### src/rtl/axi4l_rr_arbiter.sv
// rtl/axi4l_rr_arbiter.sv - two-master to one-slave AXI4-Lite round-robin arbiter
// Purpose: independent write and read arbitration of upstream ports s0/s1 onto m_*.
// Ports: clk_i/rst_ni (async active-low), s0_*/s1_* upstream AXI4-Lite slave ports,
//        m_* downstream AXI4-Lite master port. One outstanding transaction per path.
module axi4l_rr_arbiter #(
    parameter int ADDR_WIDTH = 32,
    parameter int DATA_WIDTH = 32
) (
    input  logic                    clk_i,
    input  logic                    rst_ni,
    input  logic [ADDR_WIDTH-1:0]   s0_awaddr_i,
    input  logic [2:0]              s0_awprot_i,
    input  logic                    s0_awvalid_i,
    output logic                    s0_awready_o,
    input  logic [DATA_WIDTH-1:0]   s0_wdata_i,
    input  logic [DATA_WIDTH/8-1:0] s0_wstrb_i,
    input  logic                    s0_wvalid_i,
    output logic                    s0_wready_o,
    output logic [1:0]              s0_bresp_o,
    output logic                    s0_bvalid_o,
    input  logic                    s0_bready_i,
    input  logic [ADDR_WIDTH-1:0]   s0_araddr_i,
    input  logic [2:0]              s0_arprot_i,
    input  logic                    s0_arvalid_i,
    output logic                    s0_arready_o,
    output logic [DATA_WIDTH-1:0]   s0_rdata_o,
    output logic [1:0]              s0_rresp_o,
    output logic                    s0_rvalid_o,
    input  logic                    s0_rready_i,
    input  logic [ADDR_WIDTH-1:0]   s1_awaddr_i,
    input  logic [2:0]              s1_awprot_i,
    input  logic                    s1_awvalid_i,
    output logic                    s1_awready_o,
    input  logic [DATA_WIDTH-1:0]   s1_wdata_i,
    input  logic [DATA_WIDTH/8-1:0] s1_wstrb_i,
    input  logic                    s1_wvalid_i,
    output logic                    s1_wready_o,
    output logic [1:0]              s1_bresp_o,
    output logic                    s1_bvalid_o,
    input  logic                    s1_bready_i,
    input  logic [ADDR_WIDTH-1:0]   s1_araddr_i,
    input  logic [2:0]              s1_arprot_i,
    input  logic                    s1_arvalid_i,
    output logic                    s1_arready_o,
    output logic [DATA_WIDTH-1:0]   s1_rdata_o,
    output logic [1:0]              s1_rresp_o,
    output logic                    s1_rvalid_o,
    input  logic                    s1_rready_i,
    output logic [ADDR_WIDTH-1:0]   m_awaddr_o,
    output logic [2:0]              m_awprot_o,
    output logic                    m_awvalid_o,
    input  logic                    m_awready_i,
    output logic [DATA_WIDTH-1:0]   m_wdata_o,
    output logic [DATA_WIDTH/8-1:0] m_wstrb_o,
    output logic                    m_wvalid_o,
    input  logic                    m_wready_i,
    input  logic [1:0]              m_bresp_i,
    input  logic                    m_bvalid_i,
    output logic                    m_bready_o,
    output logic [ADDR_WIDTH-1:0]   m_araddr_o,
    output logic [2:0]              m_arprot_o,
    output logic                    m_arvalid_o,
    input  logic                    m_arready_i,
    input  logic [DATA_WIDTH-1:0]   m_rdata_i,
    input  logic [1:0]              m_rresp_i,
    input  logic                    m_rvalid_i,
    output logic                    m_rready_o
);

    typedef enum logic [1:0] {W_IDLE = 2'd0, W_XFER = 2'd1, W_RESP = 2'd2} w_state_t;
    typedef enum logic [1:0] {R_IDLE = 2'd0, R_ADDR = 2'd1, R_RESP = 2'd2} r_state_t;

    w_state_t w_state;
    r_state_t r_state;
    logic     w_gnt, w_last, aw_done, w_done;
    logic     r_gnt, r_last;

    logic w_busy, w_xfer, w_resp, r_busy, r_addr, r_resp;
    logic w_pick, r_pick, aw_hs, w_hs;

    assign w_busy = (w_state != W_IDLE);
    assign w_xfer = (w_state == W_XFER);
    assign w_resp = (w_state == W_RESP);
    assign r_busy = (r_state != R_IDLE);
    assign r_addr = (r_state == R_ADDR);
    assign r_resp = (r_state == R_RESP);

    // On a tie the master that did not win last time on this path gets the grant.
    assign w_pick = (s0_awvalid_i & s1_awvalid_i) ? ~w_last : s1_awvalid_i;
    assign r_pick = (s0_arvalid_i & s1_arvalid_i) ? ~r_last : s1_arvalid_i;

    // Write path: downstream side, muxed from the granted master.
    assign m_awaddr_o  = !w_busy ? '0 : (w_gnt ? s1_awaddr_i : s0_awaddr_i);
    assign m_awprot_o  = !w_busy ? '0 : (w_gnt ? s1_awprot_i : s0_awprot_i);
    assign m_wdata_o   = !w_busy ? '0 : (w_gnt ? s1_wdata_i  : s0_wdata_i);
    assign m_wstrb_o   = !w_busy ? '0 : (w_gnt ? s1_wstrb_i  : s0_wstrb_i);
    // Each beat is offered once; its done flag masks repeats from the master.
    assign m_awvalid_o = w_xfer & ~aw_done & (w_gnt ? s1_awvalid_i : s0_awvalid_i);
    assign m_wvalid_o  = w_xfer & ~w_done  & (w_gnt ? s1_wvalid_i  : s0_wvalid_i);
    assign m_bready_o  = w_resp & (w_gnt ? s1_bready_i : s0_bready_i);
    assign aw_hs       = m_awvalid_o & m_awready_i;
    assign w_hs        = m_wvalid_o & m_wready_i;

    // Write path: upstream side, only the granted master sees activity.
    assign s0_awready_o = w_xfer & ~w_gnt & ~aw_done & m_awready_i;
    assign s1_awready_o = w_xfer &  w_gnt & ~aw_done & m_awready_i;
    assign s0_wready_o  = w_xfer & ~w_gnt & ~w_done & m_wready_i;
    assign s1_wready_o  = w_xfer &  w_gnt & ~w_done & m_wready_i;
    assign s0_bvalid_o  = w_resp & ~w_gnt & m_bvalid_i;
    assign s1_bvalid_o  = w_resp &  w_gnt & m_bvalid_i;
    assign s0_bresp_o   = (w_resp & ~w_gnt) ? m_bresp_i : 2'b00;
    assign s1_bresp_o   = (w_resp &  w_gnt) ? m_bresp_i : 2'b00;

    // Read path.
    assign m_araddr_o   = !r_busy ? '0 : (r_gnt ? s1_araddr_i : s0_araddr_i);
    assign m_arprot_o   = !r_busy ? '0 : (r_gnt ? s1_arprot_i : s0_arprot_i);
    assign m_arvalid_o  = r_addr & (r_gnt ? s1_arvalid_i : s0_arvalid_i);
    assign m_rready_o   = r_resp & (r_gnt ? s1_rready_i : s0_rready_i);
    assign s0_arready_o = r_addr & ~r_gnt & m_arready_i;
    assign s1_arready_o = r_addr &  r_gnt & m_arready_i;
    assign s0_rvalid_o  = r_resp & ~r_gnt & m_rvalid_i;
    assign s1_rvalid_o  = r_resp &  r_gnt & m_rvalid_i;
    assign s0_rdata_o   = (r_resp & ~r_gnt) ? m_rdata_i : '0;
    assign s1_rdata_o   = (r_resp &  r_gnt) ? m_rdata_i : '0;
    assign s0_rresp_o   = (r_resp & ~r_gnt) ? m_rresp_i : 2'b00;
    assign s1_rresp_o   = (r_resp &  r_gnt) ? m_rresp_i : 2'b00;

    always_ff @(posedge clk_i or negedge rst_ni) begin
        if (!rst_ni) begin
            w_state <= W_IDLE;
            w_gnt   <= 1'b0;
            w_last  <= 1'b1;
            aw_done <= 1'b0;
            w_done  <= 1'b0;
        end else begin
            case (w_state)
                W_IDLE: begin
                    if (s0_awvalid_i | s1_awvalid_i) begin
                        w_gnt   <= w_pick;
                        w_last  <= w_pick;
                        w_state <= W_XFER;
                    end
                end
                W_XFER: begin
                    aw_done <= aw_done | aw_hs;
                    w_done  <= w_done | w_hs;
                    if ((aw_done | aw_hs) & (w_done | w_hs)) begin
                        w_state <= W_RESP;
                    end
                end
                W_RESP: begin
                    if (m_bvalid_i & m_bready_o) begin
                        w_state <= W_IDLE;
                        aw_done <= 1'b0;
                        w_done  <= 1'b0;
                    end
                end
                default: w_state <= W_IDLE;
            endcase
        end
    end

    always_ff @(posedge clk_i or negedge rst_ni) begin
        if (!rst_ni) begin
            r_state <= R_IDLE;
            r_gnt   <= 1'b0;
            r_last  <= 1'b1;
        end else begin
            case (r_state)
                R_IDLE: begin
                    if (s0_arvalid_i | s1_arvalid_i) begin
                        r_gnt   <= r_pick;
                        r_last  <= r_pick;
                        r_state <= R_ADDR;
                    end
                end
                R_ADDR: begin
                    if (m_arvalid_o & m_arready_i) begin
                        r_state <= R_RESP;
                    end
                end
                R_RESP: begin
                    if (m_rvalid_i & m_rready_o) begin
                        r_state <= R_IDLE;
                    end
                end
                default: r_state <= R_IDLE;
            endcase
        end
    end

endmodule

### config.mk
export PLATFORM = asap7
export DESIGN_NAME = axi4l_rr_arbiter
export DESIGN_NICKNAME = d
export VERILOG_FILES = /design/src/rtl/axi4l_rr_arbiter.sv
export SDC_FILE = /design/constraint.sdc
export NUM_CORES = 1
export LEC_CHECK = 0
export ABC_AREA = 0
export BUFFER_PORTS_ARGS = -buffer_cell BUFx4_ASAP7_75t_R
export CORE_AREA = 1 1 14.9 15.1
export CORNER = TC
export DETAILED_ROUTE_END_ITERATION = 8
export DIE_AREA = 0 0 15.9 16.1
export PLACE_DENSITY_LB_ADDON = 0.3
export SLEW_MARGIN = 20
export SYNTH_ARGS = -nofsm -noshare
export SYNTH_HDL_FRONTEND = slang
export SYNTH_SLANG_ARGS = --single-unit
export TNS_END_PERCENT = 1
### constraint.sdc
# times in ps, capacitances in fF
create_clock -name clk_i -period 210 [get_ports clk_i]
set_input_delay 10.5 -clock clk_i [delete_from_list [all_inputs] [get_ports clk_i]]
set_output_delay 10.5 -clock clk_i [all_outputs]
set_load 1 [all_outputs]
Yosys cells after proc, flatten, opt, wreduce, memory -nomap -nowiden
Index checks and enable logic that the tools add are counted.
Cells by class
  equality and inequality tests: 10
  reductions and logical operators: 10
  mux-type cells: 36
  bitwise operators: 47
Operators by type and width (count)
  32-bit 2-to-1 mux: 8
  1-bit bitwise AND: 37
  2-bit 2-to-1 mux: 10
  3-bit 2-to-1 mux: 4
  2-bit one-hot mux with 3 select lines: 2
  1-bit 2-to-1 mux: 8
  4-bit 2-to-1 mux: 2
  2-bit by 1-bit inequality test with 1-bit output (second input constant): 4
  1-bit NOT: 6
  2-bit AND reduction: 3
  3-bit AND reduction: 2
  2-bit nonzero test: 3
  2-bit by 1-bit == test with 1-bit output (second input constant): 2
  2-bit == test (second input constant): 2
  2-bit logical NOT: 2
  2-bit inequality test (second input constant): 2
  1-bit OR: 4
  1-bit one-hot mux with 2 select lines: 2
Storage, ports and cells
  bits of input ports: 265
  output and inout port bits: 193
  register bits: 10
  logic and storage cells: 111

Logic depth before layout (Yosys ltp)
Gate-level depths: netlist of the first run.
  depth after elaboration: 8
  depth in mapped cells: 6
  gate-level depth less buffers: 5

Least setup slack after synthesis of the first run
No wires, ideal clock.
  kind: register -> register
  start: register r_state[1]
  end: register r_state[1]
  library setup time: 21.5 ps
  buffers on the path: 0
  data arrival time: 188.1 ps
  setup slack: 0.4 ps
  required time: 188.5 ps
  stages on the path, launching flop included: 6
  clock period less this slack: 209.6 ps
  cell sequence: DFFASRHQNx1 -> INVx2 -> AND3x4 -> AO22x2 -> NAND2x1 -> AO32x1
Between the ends
  cells in the longest elaborated chain, start to end: 5
  elaborated cells between the ends (all ways): 12
  those cells by class: eq/ne: 5; mux: 1; bitwise: 4; reduce/logical: 2
RTL lines
  start, declared: RTL line 74  | r_state_t r_state;
  start signal, assigned: RTL line 165  | r_state <= R_IDLE;
  start signal, assigned: RTL line 174  | r_state <= R_ADDR;
  start signal, assigned: RTL line 179  | r_state <= R_RESP;
  2-bit == test: RTL line 86  | assign r_resp = (r_state == R_RESP);
  1-bit bitwise AND: RTL line 118  | assign m_rready_o = r_resp & (r_gnt ? s1_rready_i : s0_rready_i);
  via m_rready_o: RTL line 67  | output logic m_rready_o
  1-bit bitwise AND: RTL line 183  | if (m_rvalid_i & m_rready_o) begin
  2-bit by 1-bit inequality test with 1-bit output (no source line)
  3-bit AND reduction (no source line)
The timed path passes the listed nets, and every way through them passes these cells.
A chain may end at the register's enable or synchronous reset.

Worst setup path after layout of the first run
  start: register w_gnt
  end: output port m_awaddr_o[12]
Between the ends
  cells in the longest elaborated chain, start to end: 2
RTL lines
  start, declared: RTL line 75  | logic w_gnt, w_last, aw_done, w_done;
  start signal, assigned: RTL line 139  | w_gnt <= w_pick;
  32-bit 2-to-1 mux (2 in a row): RTL line 93  | assign m_awaddr_o = !w_busy ? '0 : (w_gnt ? s1_awaddr_i : s0_awaddr_i);
  end, declared: RTL line 49  | output logic [ADDR_WIDTH-1:0] m_awaddr_o,
No other way between the ends.

==> results of run 1 <==
==> stage by stage <==
step	instance area (µm²)	instances	util, %	setup WS [ps]
3_3_place_gp	98.5	1077	51.8	-12.3
6_report	103	1094	54.0	-61.4
4_1_cts	103	1094	53.9	-60.5
2_1_floorplan	47.9	523	-	0.375
3_5_place_dp	98.5	1077	51.8	-14.2
5_1_grt	103	1094	54.0	-69.3
==> routing by layer <==
layer	vias up	global-route usage, %	wire length (µm)
M1	2589	-	-
M2	2936	19.8	709
M3	623	17.5	852
M4	182	9.30	523
M5	0	6.32	253
M6	0	0	0
M7	-	0	0
==> cell families (layout without fill, tap and decap cells) <==
kind of cell    count (synthesis)  after routing  share of synthesized area [%]
buf+inv                        55            524                           8.02
compound gates                125            125                           23.7
simple gates                  323            323                           60.2
other cells                     1             10                         0.0921
flops                          10             10                           7.99
==> synthesized netlist by cell type <==
master	instances
OA21x2	3
INVx2	3
OAI22x1	1
AND3x4	2
DFFASRHQNx1	10
AND4x1	4
OR3x1	1
AND2x2	291
AO22x2	1
AO21x1	114
INVx1	10
OAI21x1	3
BUFx4f	1
BUFx2	35
TIEHIx1	1
BUFx3	6
AND3x1	13
NAND2x1	9
AND3x2	1
NOR2x1	2
AO32x1	3
==> how the worst max path moves through the flow <==
stage | from | slack, ps | end
after CTS | w_gnt$_DFFE_PN0P_ | -60 | m_wdata_o[7]
after global placement | w_gnt$_DFFE_PN0P_ | -12 | m_wdata_o[4]
after global routing | w_gnt$_DFFE_PN0P_ | -69 | s1_bresp_o[1]
after floorplan | r_state[1]$_DFFE_PN0P_ | 0.4 | r_state[1]$_DFFE_PN0P_
after detailed placement | w_gnt$_DFFE_PN0P_ | -14 | m_wdata_o[7]
final | w_gnt$_DFFE_PN0P_ | -61 | m_awaddr_o[12]
==> worst reg2reg max path, stage delays in order (launching register included) <==
cell,delay (ps)
DFFASRHQNx1,65
BUFx6f,29
BUFx3,22
AND2x2,20
AO21x1,24
AND2x2,23
NAND2x1,13
OA21x2,24
==> what timing repair did <==
item,in CTS,in global routing
setup endpoints to repair,198,199
endpoints found under the hold margin,17,0
hold buffers,8,0
pin swaps,9,1
setup buffers,1,0
gates cloned,4,0
gates resized for setup,100,3
==> report_power, final <==
part | switching, µW | internal, µW
sequential | 32.8 | 98.2
combinational | 865 | 1610
clock | 19.0 | 41.4
==> area by class of cell <==
| type | instances | area share, % |
|---|---|---|
| Tap cell | 102 | 2.89 |
| Multi-Input combinational cell | 448 | 38.8 |
| Tie cell | 10 | 0.426 |
| Timing Repair Buffer | 507 | 53.1 |
| Sequential cell | 10 | 3.69 |
| Clock buffer | 4 | 0.468 |
| Inverter | 13 | 0.638 |
==> sequential cells by signal (all words and copies together) (netlist names) <==
register and count:
aw_done 1, w_done 1, r_gnt 1, w_state 2, r_state 2, w_gnt 1
w_last 1, r_last 1
==> impl_metrics.env, run 1 <==
export IMPL_setup_viol=199
export IMPL_drtAntennaViolNets=0
export IMPL_crit_chain="BUFx6f > BUFx12f > AND2x2 > AO21x1 > AND2x2 > BUFx4"
export IMPL_die_x_um=15.9
export IMPL_clk_latency_ps=47
export IMPL_dr_pass1_iters=4
export IMPL_rows=51
export IMPL_grt_max_degree=44
export IMPL_worst_slack_ps=-61.4
export IMPL_maxCapViolCount=0
export IMPL_yosysUniqueCellTypes=21
export IMPL_fmaxAchievable_mhz=3680
export IMPL_finalHoldViolations=0
export IMPL_clock_root_buffer="BUFx4"
export IMPL_dieArea_um2=256
export IMPL_ioPinCount=458
export IMPL_drc=0
export IMPL_yosys_area_top_type="AND2x2"
export IMPL_hold_class="in -> async"
export IMPL_path_depth=6
export IMPL_tightest_slew_ps=62.6
export IMPL_grt_pass1_vias=6308
export IMPL_r2r_start="w_gnt$_DFFE_PN0P_"
export IMPL_seq_area_um2=3.79
export IMPL_syn_area_um2=47.5
export IMPL_synth_area_top_cells="AND2x2 (54%), AO21x1 (21%), DFFASRHQNx1 (8.0%)"
export IMPL_layout_nets=1258
export IMPL_vias=6330
export IMPL_grtUsageTotal_pct=10.6
export IMPL_viasPerCell=5.79
export IMPL_power_leakage_uw=0.123
export IMPL_crit_top_cell="AND2x2"
export IMPL_synth_ff_latch_count=10
export IMPL_slew_limit_headroom_pct=80.5
export IMPL_cp_required_ps=200
export IMPL_totalWireLength_mm=2.34
export IMPL_path_delay_family="buffers and inverters"
export IMPL_core_area_um2=190
export IMPL_area_growth_pct=116
export IMPL_grt_setup_unrepaired="true"
export IMPL_cts_sinks=10
export IMPL_p_total_uw=2660
export IMPL_grt_overflow=0
export IMPL_tns_ps=-10564
export IMPL_synth_avg_cell_area_um2=0.0924
export IMPL_start_kind="flop"
export IMPL_slowest_delay_ps=65
export IMPL_finalCriticalPeriod_ps=271
export IMPL_wire_per_inst_um=2.14
export IMPL_critPathKind="reg -> out"
export IMPL_die_height_um=16.1
export IMPL_status="complete, but fails checks"
export IMPL_initial_utilization_pct=24.9
export IMPL_path_buf_inv=3
export IMPL_multi_input_area_um2=39.9
export IMPL_rrSetupSlack_ps=-25
export IMPL_whs_ps=0.806
export IMPL_irDropWorstVdd_mv=6.88
export IMPL_violations="negative setup slack"
export IMPL_yosys_warnings=1
export IMPL_arrival_ps=261
export IMPL_ys_seq_area_share_pct=7.99
export IMPL_n_antenna_cell=0
export IMPL_grt_pass1_wl_mm=3.43
export IMPL_cts_buffer_depth=2
export IMPL_io_buffers=457
export IMPL_slowest_stage="DFFASRHQNx1"
export IMPL_syn_inst=514
export IMPL_clk_pin_slew_ps=15
export IMPL_fin_skew_ps=0.185
export IMPL_cts_inserted_buffers=3
export IMPL_cts_htree_levels=1
export IMPL_period_share_pct=129
export IMPL_synth_top_area_share_pct=53.6
export IMPL_n_fill_cell=1020
export IMPL_first_iter_violations=96
export IMPL_dpl_hpwl_mm=2.06
export IMPL_reg2reg_depth=7
export IMPL_layout_common_cells="BUFx4 (418), AND2x2 (290), AO21x1 (114)"
export IMPL_drive_above_1_share_pct=81.9
export IMPL_setup_worst_path_end_class="output pin"
export IMPL_drv_slew=0
export IMPL_gp_congestion=0.597
export IMPL_worstReg2RegEnd="aw_done$_DFFE_PN0P_"
export IMPL_final_common_cell="BUFx4"
export IMPL_cts_tree="done"
export IMPL_power_density_nw_per_um2=25900
export IMPL_crit_fanout=32
Power figures use the tool's default switching activity.
==> inputs of run 2 (changes only) <==
--- a/config.mk
+++ b/config.mk
@@ -12,6 +12,7 @@
 export DETAILED_ROUTE_END_ITERATION = 8
 export DIE_AREA = 0 0 15.9 16.1
 export PLACE_DENSITY_LB_ADDON = 0.3
+export SKIP_LAST_GASP = 1
 export SLEW_MARGIN = 20
 export SYNTH_ARGS = -nofsm -noshare
 export SYNTH_HDL_FRONTEND = slang
==> impl_metrics.env, run 2 (synthesis results as in run 1) <==
export IMPL_status="complete, but fails checks"
export IMPL_violations="negative setup slack"
export IMPL_tns_ps=-10738
export IMPL_clk_pin_slew_ps=15
export IMPL_fin_skew_ps=0.178
export IMPL_start_kind="flop"
export IMPL_core_area_um2=190
export IMPL_top_regs="r_state (2), w_state (2)"
export IMPL_finalCriticalPeriod_ps=273
export IMPL_internal_power_uw=1680
export IMPL_slowest_delay_ps=65
export IMPL_tightest_slew_ps=64.2
export IMPL_die_x_um=15.9
export IMPL_drc=0
export IMPL_cts_buffer_depth=2
export IMPL_rows=51
export IMPL_io_buffers=457
export IMPL_maxCapViolCount=0
export IMPL_wire_per_inst_um=2.14
export IMPL_setup_worst_path_end_class="output pin"
export IMPL_grtUsageTotal_pct=10.5
export IMPL_drv_slew=0
export IMPL_slowest_stage="DFFASRHQNx1"
export IMPL_crit_chain="BUFx6f > BUFx12f > AND2x2 > AO21x1 > AND2x2 > BUFx4"
export IMPL_drtAntennaViolNets=0
export IMPL_totalWireLength_mm=2.35
export IMPL_grt_setup_unrepaired="true"
export IMPL_arrival_ps=262
export IMPL_slew_limit_headroom_pct=79.9
export IMPL_p_sw_share_pct=35.0
export IMPL_dieArea_um2=256
export IMPL_viasPerCell=5.81
export IMPL_combPwrFrac_pct=92.6
export IMPL_fin_util_pct=53.4
export IMPL_power_leakage_uw=0.120
export IMPL_hold_class="in -> async"
export IMPL_cts_htree_levels=1
export IMPL_area_growth_pct=114
export IMPL_cts_tree="done"
export IMPL_n_antenna_cell=0
export IMPL_finalNonFillerCells=1096
export IMPL_period_share_pct=130
export IMPL_clock_root_buffer="BUFx4"
export IMPL_first_iter_violations=103
export IMPL_drive_above_1_share_pct=81.9
export IMPL_worst_slack_ps=-62.7
export IMPL_clock_power_share_pct=2.3
export IMPL_final_common_cell="BUFx4"
export IMPL_ioPinCount=458
export IMPL_power_density_nw_per_um2=25400
export IMPL_die_height_um=16.1
export IMPL_fmaxAchievable_mhz=3670
export IMPL_vias=6368
export IMPL_cts_sinks=10
export IMPL_finalHoldViolations=0
export IMPL_grt_max_degree=44
export IMPL_crit_fanout=25
export IMPL_dpl_hpwl_mm=2.06
export IMPL_crit_top_cell="AND2x2"
export IMPL_grt_pass1_vias=6299
export IMPL_clk_latency_ps=47
export IMPL_grt_overflow=0
export IMPL_layout_common_cells="BUFx4 (432), AND2x2 (291), AO21x1 (114)"
export IMPL_layout_nets=1260
export IMPL_gp_congestion=0.597
export IMPL_initial_utilization_pct=24.9
export IMPL_grt_pass1_wl_mm=3.41
export IMPL_pwr_share_seq_pct=5.1
export IMPL_whs_ps=0.716
export IMPL_place_inst=1077
export IMPL_cts_inserted_buffers=3
export IMPL_critPathKind="reg -> out"
export IMPL_dr_pass1_iters=3
export IMPL_cp_required_ps=200
export IMPL_setup_viol=199
export IMPL_p_switching_uw=905
export IMPL_irDropWorstVdd_mv=6.90
run 2: cell count changes in the layout (fill, tap and decap cells not counted), moves of 2 or more:
cell	change
BUFx6f	-35
BUFx4	+14
BUFx4f	+21
BUFx3	+2
run 2: worst paths after layout:
kind | from | end | slack, ps | cells after the start
setup / recovery | w_gnt$_DFFE_PN0P_ | m_wstrb_o[1] | -63 | 6
hold / removal | rst_ni | w_state[0]$_DFFE_PN0P_ | 0.7 | 3
setup reg to reg | w_gnt$_DFFE_PN0P_ | w_state[0]$_DFFE_PN0P_ | -30 | 7
hold reg to reg | r_state[1]$_DFFE_PN0P_ | r_state[1]$_DFFE_PN0P_ | 81 | 2
max in group asynchronous | rst_ni | r_last$_DFFE_PN1P_ | 174 | 3
min in group clk_i | m_rvalid_i | r_state[1]$_DFFE_PN0P_ | 6 | 3
run 2: critical path, delay by kind of cell, from the launching register on:
kind / cells / cell delay (ps)
AND/OR/NAND/NOR: 2 / 43
flip-flops: 1 / 65
AO/OA/AOI/OAI: 1 / 22
buffers and inverters: 3 / 78
run 2: what timing repair did:
action                                  in CTS  in global routing
hold buffers                                 8                  0
endpoints found under the setup margin     198                199
setup buffers                                1                  1
endpoints found under the hold margin       17                  0
resized for setup                           49                  2
cloned                                       4                  1
pin swaps                                    0                  0
run 2: power groups by stage:
stage          registers, µW  clock network, µW  logic [µW]
4_1_cts                  131               61.7        2410
2_1_floorplan            128                  0        1320
5_1_grt                  134               63.9        2500
6_report                 131               60.7        2390
3_3_place_gp             132                  0        2280
3_5_place_dp             133                  0        2280
run 2: stage by stage:
step,power [µW],cell area (µm²),setup WS [ps]
finish,2590,102,-62.7
global route,2700,102,-69.0
CTS,2600,101,-60.5
detailed placement,2420,98.5,-14.2
global placement,2420,98.5,-12.3
floorplan,1450,47.9,0.375
run 2: metal layers:
metal  global-route usage [%]  vias up  wire [µm]
M1                          -     2593          -
M2                       19.9     2973        711
M3                       17.5      626        866
M4                       9.01      176        525
M5                       5.98        0        241
M6                          0        0          0
M7                          0        -          0
run 2: area by class of cell:
cell class                 count  area, µm²
inverter                      13      0.627
multi-input combinational    448       39.8
sequential                    10       3.79
tie                           10      0.437
timing repair buffer         509       53.5
fill                        1020       88.7
tap                          102       2.97
clock buffer                   4      0.481
==> inputs of run 3 (changes only) <==
==> constraint.sdc (replaced) <==
# times in ps, capacitances in fF
create_clock -name clk_i -period 210 [get_ports clk_i]
set_input_delay 31.5 -clock clk_i [delete_from_list [all_inputs] [get_ports clk_i]]
set_output_delay 31.5 -clock clk_i [all_outputs]
set_load 1 [all_outputs]
==> impl_metrics.env, run 3 (synthesis results as in run 1) <==
export IMPL_r2r_start="r_gnt$_DFFE_PN0P_"
export IMPL_grt_pass1_wl_mm=3.39
export IMPL_n_fill_cell=1081
export IMPL_wire_per_inst_um=2.09
export IMPL_clock_root_buffer="BUFx4"
export IMPL_p_switching_uw=904
export IMPL_worst_slack_ps=-74.8
export IMPL_path_buf_inv=3
export IMPL_fmaxAchievable_mhz=3510
export IMPL_multi_input_area_um2=40.5
export IMPL_cts_tree="done"
export IMPL_cp_required_ps=179
export IMPL_grtUsageTotal_pct=10.4
export IMPL_dpl_hpwl_mm=1.95
export IMPL_n_antenna_cell=0
export IMPL_die_x_um=15.9
export IMPL_fin_skew_ps=0.333
export IMPL_slew_limit_headroom_pct=80.3
export IMPL_hold_class="in -> reg"
export IMPL_drtAntennaViolNets=0
export IMPL_ioPinCount=458
export IMPL_clock_power_share_pct=2.3
export IMPL_io_buffers=457
export IMPL_die_height_um=16.1
export IMPL_totalWireLength_mm=2.28
export IMPL_p_sw_share_pct=34.9
export IMPL_place_area_um2=98.3
export IMPL_arrival_ps=253
export IMPL_worstReg2RegEnd="r_state[0]$_DFFE_PN0P_"
export IMPL_period_share_pct=136
export IMPL_rrSetupSlack_ps=-27
export IMPL_slowest_delay_ps=64
export IMPL_drive_above_1_share_pct=81.9
export IMPL_finalHoldViolations=0
export IMPL_clk_latency_ps=48
export IMPL_pwr_share_seq_pct=4.7
export IMPL_grt_overflow=0
export IMPL_combPwrFrac_pct=93.0
export IMPL_setup_viol=199
export IMPL_area_growth_pct=115
export IMPL_drv_slew=0
export IMPL_vias=6313
export IMPL_crit_chain="BUFx6f > BUFx12f > AND2x4 > AO21x1 > AND2x2 > BUFx4"
export IMPL_top_regs="r_state (2), w_state (2)"
export IMPL_cts_sinks=10
export IMPL_gp_congestion=0.593
export IMPL_cts_htree_levels=1
export IMPL_core_area_um2=190
export IMPL_clk_pin_slew_ps=14
export IMPL_crit_fanout=8
export IMPL_first_iter_violations=127
export IMPL_p_total_uw=2590
export IMPL_cts_inserted_buffers=3
export IMPL_cts_buffer_depth=2
export IMPL_layout_common_cells="BUFx4 (454), AND2x2 (285), AO21x1 (114)"
export IMPL_maxCapViolCount=0
export IMPL_tightest_slew_ps=63.0
export IMPL_critPathKind="reg -> out"
export IMPL_dr_pass1_iters=3
export IMPL_place_inst=1073
export IMPL_cp_startpoint="r_gnt$_DFFE_PN0P_"
export IMPL_finalCriticalPeriod_ps=285
export IMPL_start_kind="flop"
export IMPL_final_common_cell="BUFx4"
export IMPL_drc=0
export IMPL_rows=51
export IMPL_crit_end="m_araddr_o[29]"
export IMPL_setup_worst_path_end_class="output pin"
export IMPL_design_area_um2=102
export IMPL_internal_power_uw=1690
export IMPL_reg2reg_depth=7
export IMPL_dieArea_um2=256
export IMPL_layout_nets=1258
export IMPL_power_leakage_uw=0.121
export IMPL_power_density_nw_per_um2=25400
export IMPL_whs_ps=12.8
export IMPL_grt_pass1_vias=6312
export IMPL_finalNonFillerCells=1094
export IMPL_status="complete, but fails checks"
export IMPL_grt_max_degree=26
export IMPL_viasPerCell=5.77
export IMPL_slowest_stage="DFFASRHQNx1"
export IMPL_path_depth=6
export IMPL_irDropWorstVdd_mv=6.94
export IMPL_path_delay_family="buffers and inverters"
export IMPL_seq_area_um2=3.79
export IMPL_grt_setup_unrepaired="true"
export IMPL_fin_util_pct=53.5
export IMPL_violations="negative setup slack"
export IMPL_initial_utilization_pct=24.9
[run 3: cell count changes in the layout (fill, tap and decap cells not counted)]
| cell | delta |
|---|---|
| AND2x2 | -6 |
| BUFx3 | -3 |
| BUFx4 | +22 |
| BUFx4f | -21 |
| BUFx2 | -5 |
| AND2x4 | +6 |
| INVx4 | +1 |
| AND3x2 | +1 |
| BUFx6f | +3 |
| AND3x4 | +1 |
| INVx2 | -1 |
[run 3: how the worst min path moves through the flow]
stage	end	cells after the start	slack, ps	start
finish	r_state[1]$_DFFE_PN0P_	2	13	m_arready_i
global route	r_state[1]$_DFFE_PN0P_	2	12	m_arready_i
CTS	r_gnt$_DFFE_PN0P_	3	12	rst_ni
detailed placement	w_done$_DFFE_PN0P_	1	36	rst_ni
global placement	w_done$_DFFE_PN0P_	1	36	rst_ni
floorplan	r_last$_DFFE_PN1P_	0	5	rst_ni
[run 3: what timing repair did]
action,CTS,global route
setup buffers,4,0
endpoints found under the hold margin,10,0
setup endpoints to repair,199,199
pin swaps,6,0
gates resized for setup,42,0
cloned,10,0
hold buffers,3,0
[run 3: area by class of cell]
type                       count  area share (%)
timing repair buffer         505            52.1
multi-input combinational    450            39.7
sequential                    10            3.72
tap                          102            2.92
inverter                      13           0.644
clock buffer                   4           0.472
tie                           10           0.429
[run 3: per-layer routing]
| metal | GRT usage [%] | vias to the layer above | part of all wire [%] | routed length [µm] |
|---|---|---|---|---|
| M1 | - | 2593 | - | - |
| M5 | 7.76 | 0 | 15 | 337 |
| M4 | 6.62 | 299 | 17 | 381 |
| M3 | 17.4 | 583 | 38 | 858 |
| M2 | 20.2 | 2838 | 31 | 705 |
| M6 | 0 | 0 | 0 | 0 |
| M7 | 0 | - | 0 | 0 |
[run 3: power groups by stage]
stage	registers (µW)	logic [µW]	clock network, µW
3_3_place_gp	129	2290	0
2_1_floorplan	128	1380	0
3_5_place_dp	129	2290	0
4_1_cts	122	2440	62.1
6_report	122	2410	60.7
5_1_grt	124	2520	64.8
[run 3: worst reg2reg max path, stage delays in order (launching register included)]
cell,delay (ps)
DFFASRHQNx1,64
BUFx6f,31
BUFx12f,23
AND2x2,20
AO21x1,24
BUFx3,20
NAND2x1,12
AND3x1,26
[run 3: metrics by stage]
stage	worst slack (ps)	setup TNS, ps
2_1_floorplan	-4.28	-184
3_3_place_gp	-37.7	-3905
3_5_place_dp	-39.8	-4128
4_1_cts	-74.5	-13505
5_1_grt	-83.2	-15147
6_report	-74.8	-13519
